`src/rtl/preset_reg_driver.sv`:
```
// Command-side driver for a sync-preset register: one-cycle control strobes, readback, compare.
// Optional PRESET_DRV_ERRCNT_EN adds a saturating mismatch counter output err_count.
module preset_reg_driver #(
  parameter int              WIDTH        = 8,
  parameter logic [WIDTH-1:0] PRESET_VALUE = {WIDTH{1'b1}}
) (
  input  logic             clk,
  input  logic             rst_n,
  input  logic             cmd_valid,
  output logic             cmd_ready,
  input  logic [1:0]       cmd_op,
  input  logic [WIDTH-1:0] cmd_data,
  output logic             rsp_valid,
  input  logic             rsp_ready,
  output logic [WIDTH-1:0] rsp_data,
  output logic             rsp_err,
  output logic             reg_enable,
  output logic             reg_sync_preset,
  output logic             reg_sync_rst,
  output logic [WIDTH-1:0] reg_data_in,
  input  logic [WIDTH-1:0] reg_data_out
`ifdef PRESET_DRV_ERRCNT_EN
  ,
  output logic [7:0]       err_count
`endif
);

  typedef enum logic [1:0] {IDLE, DRIVE, SAMPLE, RESP} state_t;

  localparam logic [1:0] OP_HOLD   = 2'd0;
  localparam logic [1:0] OP_LOAD   = 2'd1;
  localparam logic [1:0] OP_PRESET = 2'd2;
  localparam logic [1:0] OP_CLEAR  = 2'd3;

  state_t           state_q;
  state_t           state_d;
  logic             accept;
  logic             mismatch;
  logic [WIDTH-1:0] exp_p0;
  logic [WIDTH-1:0] mirror_q;

  function automatic logic [WIDTH-1:0] expected_value(input logic [1:0] op,
                                                      input logic [WIDTH-1:0] data,
                                                      input logic [WIDTH-1:0] mirror);
    logic [WIDTH-1:0] v;
    case (op)
      OP_LOAD:   v = data;
      OP_PRESET: v = PRESET_VALUE;
      OP_CLEAR:  v = '0;
      default:   v = mirror;
    endcase
    return v;
  endfunction

  assign accept   = (state_q == IDLE) && cmd_valid && cmd_ready;
  assign mismatch = (reg_data_out != exp_p0);

  always_comb begin
    state_d = state_q;
    case (state_q)
      IDLE:    if (accept) state_d = DRIVE;
      DRIVE:   state_d = SAMPLE;
      SAMPLE:  state_d = RESP;
      RESP:    if (rsp_ready) state_d = IDLE;
      default: state_d = IDLE;
    endcase
  end

  // Accept edge: latch expectation and launch the strobe for the DRIVE cycle
  always_ff @(posedge clk or negedge rst_n) begin
    if (!rst_n) begin
      state_q         <= IDLE;
      cmd_ready       <= 1'b0;
      rsp_valid       <= 1'b0;
      rsp_data        <= '0;
      rsp_err         <= 1'b0;
      reg_enable      <= 1'b0;
      reg_sync_preset <= 1'b0;
      reg_sync_rst    <= 1'b0;
      reg_data_in     <= '0;
      exp_p0          <= '0;
      mirror_q        <= '0;
    end else begin
      state_q         <= state_d;
      cmd_ready       <= (state_d == IDLE);
      rsp_valid       <= (state_d == RESP);
      reg_enable      <= accept && (cmd_op == OP_LOAD);
      reg_sync_preset <= accept && (cmd_op == OP_PRESET);
      reg_sync_rst    <= accept && (cmd_op == OP_CLEAR);
      reg_data_in     <= (accept && (cmd_op == OP_LOAD)) ? cmd_data : '0;
      if (accept)
        exp_p0 <= expected_value(cmd_op, cmd_data, mirror_q);
      // Sample edge: the register has settled one cycle after the strobe
      if (state_q == SAMPLE) begin
        rsp_data <= reg_data_out;
        rsp_err  <= mismatch;
        mirror_q <= reg_data_out;  // resync so one mismatch does not poison later HOLDs
      end
    end
  end

`ifdef PRESET_DRV_ERRCNT_EN
  always_ff @(posedge clk or negedge rst_n) begin
    if (!rst_n)
      err_count <= 8'd0;
    else if (accept && (cmd_op == OP_CLEAR))
      err_count <= 8'd0;
    else if ((state_q == SAMPLE) && mismatch && (err_count != 8'hFF))
      err_count <= err_count + 8'd1;
  end
`endif

endmodule

```
`config.mk`:
```
export PLATFORM = asap7
export DESIGN_NAME = preset_reg_driver
export DESIGN_NICKNAME = d
export VERILOG_FILES = /design/src/rtl/preset_reg_driver.sv
export SDC_FILE = /design/constraint.sdc
export NUM_CORES = 1
export LEC_CHECK = 0
export BUFFER_PORTS_ARGS = -buffer_cell BUFx2_ASAP7_75t_R
export CAP_MARGIN = 20
export CORE_ASPECT_RATIO = 0.7
export CORE_MARGIN = 1
export CORE_UTILIZATION = 50
export CORNER = BC
export CTS_BUF_LIST = BUFx4_ASAP7_75t_R BUFx8_ASAP7_75t_R
export CTS_CLUSTER_SIZE = 12
export DETAILED_ROUTE_END_ITERATION = 8
export PLACE_DENSITY = 0.75
export SLEW_MARGIN = 20
export SYNTH_ARGS = -nofsm -noshare
export SYNTH_HDL_FRONTEND = slang
export SYNTH_SLANG_ARGS = --single-unit
export TNS_END_PERCENT = 100
```
`constraint.sdc`:
```
# times in ps, capacitances in fF
create_clock -name clk -period 210 [get_ports clk]
set_clock_uncertainty 15 [all_clocks]
set_input_delay 31.5 -clock clk [delete_from_list [all_inputs] [get_ports clk]]
set_output_delay 31.5 -clock clk [all_outputs]
set_load 2 [all_outputs]
```
==> metrics.md, run 1 <==
| Metric | Value |
|---|---|
| Iteration-0 DRC Markers | `23` |
| Most frequent cell after synthesis | `INVx1` |
| Post-layout min period | `between 150 and 200 ps` |
| Min-delay worst type | `primary input to register` |
| First-pass iteration count of the detailed router | `2` |
| Reg clk slew, reported paths | `roughly 14 ps` |
| Htree depth | `2` |
| Fmax | `5.83 GHz` |
| Prevailing post-synth register cell | `DFFASRHQNx1` |
| Std-Cell Rows | `21` |
| RSZ-0062 raised after global routing | `no` |
| Grt M2 use | `0.154` |
| Tot GR Track Use | `0.0733` |
| M3 Use GR | `0.146` |
| Relative slew margins | `0.660` |
| Adder-Cell Fraction of Synth Area | `0` |
| CP Launch Type | `register` |
| Req. time, crit path | `222 ps` |
| Maximum VDD drop | `0.00767 V` |
| Vias/cell | `5.92` |
| CTS tree | `built` |
| Crit-path max cell delay | `between 50 and 60 ps` |
| Post-synthesis simple-gate area fraction | `0.144` |
| Die area | `82.8 um2` |
| Post-CTS sizing | `0` |
| Die height | `between 7 and 8 um` |
| Reg area | `around 12 um2` |
| Ant diodes | `0` |
| CP Max Fanout | `9` |
| Cell Area, Synth | `25.0 um2` |
| CTS Buf Count | `5` |
| Sink Count | `32` |
| Final antenna-violating net count | `0` |
| Final std cells w/o fill | `about 300` |
| Largest area contributor in the netlist | `DFFASRHQNx1` |
| Remaining Overflow, GRT | `0` |
| M4 Use GR | `0.0272` |
| FFs w/ async S/R, synth | `1.00` |
| Main combinational cell family by area after synthesis | `compound AO/OA/AOI/OAI gates` |
| Initial Utilization | `0.524` |
| Ratio of cells with drive above 1 in the final layout | `0.481` |
| Io pins | `44` |
| Gp weighted congestion | `0.518` |
| Sequential area share after synthesis | `0.484` |
| Setup violators final | `0` |
| Synthesis Warnings | `1` |
| Vias | `~1800` |
| Synth Area per Inst | `roughly 0.16 um2` |
| Critical path type | `register to register` |
| Compound-gate portion of the synthesized area | `0.226` |
| Core area | `~48 um2` |
| Layout Nets | `approximately 280` |
| Port Buffers | `43` |
| Max cap viols | `0` |
| Final wirelength | `487 um` |
| Clock buffer depth | `2` |
| Leakage power | `~15 nW` |
| Synth top area share | `0.484` |
| Vias in the first global route | `between 1500 and 2000` |
| Clk root buf | `BUFx4` |
| Fin crit share | `0.817` |
| Layout area overhead | `31.0%` |
| CP Data Arrival Time | `approximately 180 ps` |
| Slowest CP cell | `DFFASRHQNx1` |
| Xor and xnor fraction of the mapped netlist area | `0.0512` |
| Tightest Pin Transition | `between 100 and 150 ps` |
| DRC viols | `0` |
| Latest clock arrival within the worst-skew pair | `about 40 ps` |
| Area of the multi-input gates | `between 10 and 15 um2` |
| Fillcell total | `261` |
| First-pass GRT wire length | `746 um` |
| Hold-fix buffers, CTS | `21` |
| Synth Register Bits | `32` |
| Run status | `finished clean` |
| Worst Setup Slack, final | `~38 ps` |
| GR peak layer | `M2` |
| Top cells by count, synth | `INVx1 (35), DFFASRHQNx1 (32), AND3x1 (20)` |
| Slew Limit Fails | `0` |
| Postcts setup bufs | `0` |
| Hpwl dp | `approximately 360 um` |
| Synth area leaders | `DFFASRHQNx1 (48%), OA31x2 (7.9%), AO31x2 (7.5%)` |
| Post-Place Cells | `between 200 and 300` |
| Pre-CTS setup slack | `roughly 40 ps` |
| Hold Vio Cnt, Final | `0` |
| Cells after Synth | `158` |
| CP endpoint kind | `register` |
| WL/cell | `1.61 um` |
| Final setup TNS | `0 ps` |
| DIE WIDTH | `10.5 um` |
| Yosys cell types | `21` |
| Cell Pwr Density | `30600 mW/mm2` |
| CP cell instances | `INVx1 > OR4x1 > OA31x2` |
| Largest net degree at the start of global routing | `33` |
[where the power goes]
| group | total [mW] | switching (mW) | internal [mW] |
|---|---|---|---|
| Combinational | 0.508 | 0.245 | 0.264 |
| Clock | 0.144 | 0.0748 | 0.0697 |
| Sequential | 0.350 | 0.0453 | 0.305 |
| Total | 1.00 | 0.365 | 0.638 |
[worst paths after layout]
check | from | to | slack (ps) | cells after the start
max | state_q[1]$_DFF_PN0_ | exp_p0[3]$_DFFE_PN0P_ | 38 | 3
min | reg_data_out[5] | rsp_data[5]$_DFFE_PN0P_ | 0.8 | 3
max reg2reg | state_q[1]$_DFF_PN0_ | exp_p0[3]$_DFFE_PN0P_ | 38 | 3
min reg2reg | state_q[1]$_DFF_PN0_ | rsp_valid$_DFF_PN0_ | 33 | 1
max in group asynchronous | rst_n | exp_p0[7]$_DFFE_PN0P_ | 154 | 2
min in group asynchronous | rst_n | reg_data_in[2]$_DFF_PN0_ | 1 | 2
[final cells by class]
type / count / share of cell area
flip-flops and latches: 32 / 0.370
multi-input cells: 82 / 0.322
repair buffers: 72 / 0.162
inverters: 35 / 0.0466
tie cells: 32 / 0.0426
well taps: 42 / 0.0373
clock buffers: 6 / 0.0187
clock inverters: 1 / 0.00178
[cell families (layout without fill, tap and decap cells)]
| family | after synthesis | after routing |
|---|---|---|
| AO/OA/AOI/OAI | 36 | 36 |
| flip-flops | 32 | 32 |
| other | 1 | 32 |
| AND/OR/NAND/NOR | 38 | 38 |
| buffers and inverters | 43 | 114 |
| XOR/XNOR | 8 | 8 |
[state kept, by name (all words and copies together), names as in the netlist]
| name | flops |
|---|---|
| cmd_ready | 1 |
| reg_data_in | 8 |
| rsp_valid | 1 |
| reg_enable | 1 |
| exp_p0 | 8 |
| state_q | 2 |
| reg_sync_preset | 1 |
| rsp_data | 8 |
| reg_sync_rst | 1 |
| rsp_err | 1 |
[placed cells by master (no fill, tap or decap)]
cell type / synthesis / routed
AND5x2: 1 / 1
AND2x4: 1 / 1
OR4x1: 2 / 2
OA21x2: 9 / 9
XNOR2x2: 8 / 8
INVx2: 0 / 1
DFFASRHQNx1: 32 / 32
NAND2x1: 1 / 1
OR2x2: 1 / 1
AO21x1: 9 / 9
NOR2x1: 1 / 1
BUFx4: 0 / 6
OA31x2: 9 / 9
AO31x2: 8 / 8
BUFx2: 6 / 68
OR3x1: 2 / 2
AOI21x1: 1 / 1
AND2x2: 9 / 9
AND3x1: 20 / 20
INVx1: 35 / 35
BUFx3: 1 / 4
TIEHIx1: 1 / 32
[critical path: cells and delay by family (launching register included)]
kind	cells	cell delay [ps]
buffers and inverters	1	15
AND/OR/NAND/NOR	1	36
AO/OA/AOI/OAI	1	34
flip-flops	1	56
[routing by layer]
layer	vias to the layer above	wire length, um
M1	682	-
M2	959	170
M3	110	233
M4	38	49
M5	0	33
M6	0	0
M7	-	0
[stage by stage]
step	power [mW]	util	hold WS [ps]	cell area, um2
floorplan	0.758	-	-0.403	26.4
global placement	0.847	0.635	27.5	30.3
detailed placement	0.851	0.635	28.0	30.3
CTS	1.00	0.681	0.448	32.5
global route	1.03	0.687	0.147	32.8
finish	1.00	0.687	0.759	32.8
No activity file was read; power rests on OpenSTA's default activity.
==> inputs of run 2 (changes only) <==
PLACE_DENSITY = 0.78   (was 0.75)
clock period = 150 ps   (was 210 ps; I/O delays follow)
==> metrics.md, run 2 (synthesis gave the netlist of run 1 again) <==
| Metric | Value |
|---|---|
| Reg clk slew, reported paths | `16 ps` |
| Iteration-0 DRC Markers | `23` |
| Die area | `between 80 and 90 um2` |
| Ratio of cells with drive above 1 in the final layout | `0.568` |
| Most frequent cells in the layout | `BUFx2 (70), DFFASRHQNx1 (32), TIEHIx1 (32)` |
| Largest net degree at the start of global routing | `33` |
| Remaining Overflow, GRT | `0` |
| First-pass GRT wire length | `roughly 870 um` |
| Min-delay worst type | `primary input to register` |
| Sink Count | `32` |
| Biggest regs | `exp_p0: 8 flops, reg_data_in: 8 flops, rsp_data: 8 flops` |
| CP Data Arrival Time | `173 ps` |
| Hpwl dp | `382 um` |
| Vias in the first global route | `about 1900` |
| CTS Buf Count | `5` |
| Cell Area, Placed | `approximately 32 um2` |
| Worst Setup Slack, final | `-9.70 ps` |
| Clock buffer depth | `2` |
| Worst Setup SP | `cmd_ready$_DFF_PN0_` |
| Final antenna-violating net count | `0` |
| Violated checks | `negative setup slack` |
| Gp weighted congestion | `0.549` |
| CP cell instances | `INVx2 > BUFx6f > BUFx4f > AND3x4 > AND3x1` |
| CP Launch Type | `register` |
| Ant diodes | `0` |
| Reg2reg start | `cmd_ready$_DFF_PN0_` |
| Tightest Pin Transition | `roughly 100 ps` |
| Leakage power | `between 15 and 20 nW` |
| CP endpoint | `reg_sync_preset$_DFF_PN0_` |
| Req. time, crit path | `163 ps` |
| Worst R2R End | `reg_sync_preset$_DFF_PN0_` |
| Layout area overhead | `47.0%` |
| Relative slew margins | `0.674` |
| Slowest CP cell | `DFFASRHQNx1` |
| Cell Pwr Density | `around 44000 mW/mm2` |
| Slew Limit Fails | `0` |
| Die height | `between 7 and 8 um` |
| Worst R2R Setup Slack | `-10 ps` |
| Post-layout min period | `around 160 ps` |
| Io pins | `44` |
| Core area | `~48 um2` |
| Commonest non-fill, non-tap cell in the layout | `BUFx2` |
| Setup violators final | `25` |
| Vias/cell | `just under 6` |
| Port Buffers | `43` |
| Final setup TNS | `-113 ps` |
| CP Max Fanout | `9` |
| R2r worst-path depth | `5` |
| Final wirelength | `about 550 um` |
| Final core utilization | `0.771` |
| Fin crit share | `1.06` |
| Critical path type | `register to register` |
| Run status | `finished, violations left` |
| Final Cell Area | `about 37 um2` |
| Fmax | `6.26 GHz` |
| DRC viols | `0` |
| Maximum VDD drop | `between 0.01 and 0.015 V` |
| First-pass iteration count of the detailed router | `2` |
| WL/cell | `between 1.5 and 2 um` |
| Initial Utilization | `0.524` |
| Hold Vio Cnt, Final | `0` |
| RSZ-0062 raised after global routing | `yes` |
| Clk root buf | `BUFx4` |
| CTS tree | `built` |
| Latest clock arrival within the worst-skew pair | `around 40 ps` |
| Min-Delay Startpoint | `reg_data_out[0]` |
| Layout Nets | `315` |
| Tot GR Track Use | `0.0872` |
| CP endpoint kind | `register` |
| Htree depth | `2` |
| Std-Cell Rows | `21` |
| Crit-path max cell delay | `approximately 46 ps` |
| Max cap viols | `0` |
| Vias | `approximately 2000` |
| DIE WIDTH | `10.5 um` |
==> run 2: cell types whose count changed in the layout (fill, tap and decap cells not counted), moves of 2 or more <==
cell    before  now
BUFx3        4   25
BUFx6f       0    8
INVx1       35   30
INVx2        1    6
AND3x1      20   18
AND3x4       0    2
BUFx2       68   70
==> run 2: where the power goes <==
part           switching [mW]  internal, mW  total [mW]
logic                   0.389         0.527       0.916
clock network           0.113         0.101       0.214
registers              0.0742         0.426       0.501
total                   0.577          1.05        1.63
==> run 2: metrics by stage <==
step           cells  total power [mW]  setup WS (ps)  hold WS (ps)
5_1_grt          336              1.68          -14.1        0.0859
3_3_place_gp     281              1.24          -8.97          18.1
6_report         336              1.63          -9.70         0.795
4_1_cts          329              1.59          -9.13         0.220
3_5_place_dp     281              1.25          -13.0          18.5
2_1_floorplan    189              1.07          -9.74         -9.40
==> run 2: worst min-delay path by stage <==
stage	endpoint	slack [ps]	cells past startpoint
global route	rsp_data[0]$_DFFE_PN0P_	0.09	4
floorplan	cmd_ready$_DFF_PN0_	-9	0
CTS	reg_enable$_DFF_PN0_	0.2	3
global placement	rsp_valid$_DFF_PN0_	18	2
detailed placement	rsp_valid$_DFF_PN0_	19	2
finish	rsp_data[0]$_DFFE_PN0P_	0.8	4
==> run 2: cell type report <==
class / instances / area [um2]
timing repair buffer: 104 / 8.57
sequential: 32 / 12.1
inverter: 35 / 1.60
fill: 234 / 10.9
clock inverter: 2 / 0.131
tie: 32 / 1.40
multi-input combinational: 83 / 11.1
clock buffer: 6 / 0.612
tap: 42 / 1.22
==> run 2: what timing repair did <==
item | in CTS | in global routing
pin swaps | 7 | 5
setup buffers | 7 | 7
endpoints found under the setup margin | 27 | 39
gates resized for setup | 15 | 7
endpoints found under the hold margin | 62 | 1
hold buffers | 31 | 1
gates cloned | 2 | 0
==> run 2: routing by layer <==
layer / vias up / GRT usage / wire length [um]
M1: 753 / - / -
M2: 1062 / 0.187 / 204
M3: 135 / 0.179 / 260
M4: 31 / 0.0306 / 60
M5: 0 / 0.0314 / 26
M6: 0 / 0 / 0
M7: - / 0 / 0
==> run 2: worst max-delay path: cells and delay by family (launching register included) <==
kind	cells	cell delay, ps
buf+inv	3	42
flops	1	46
simple gates	2	42
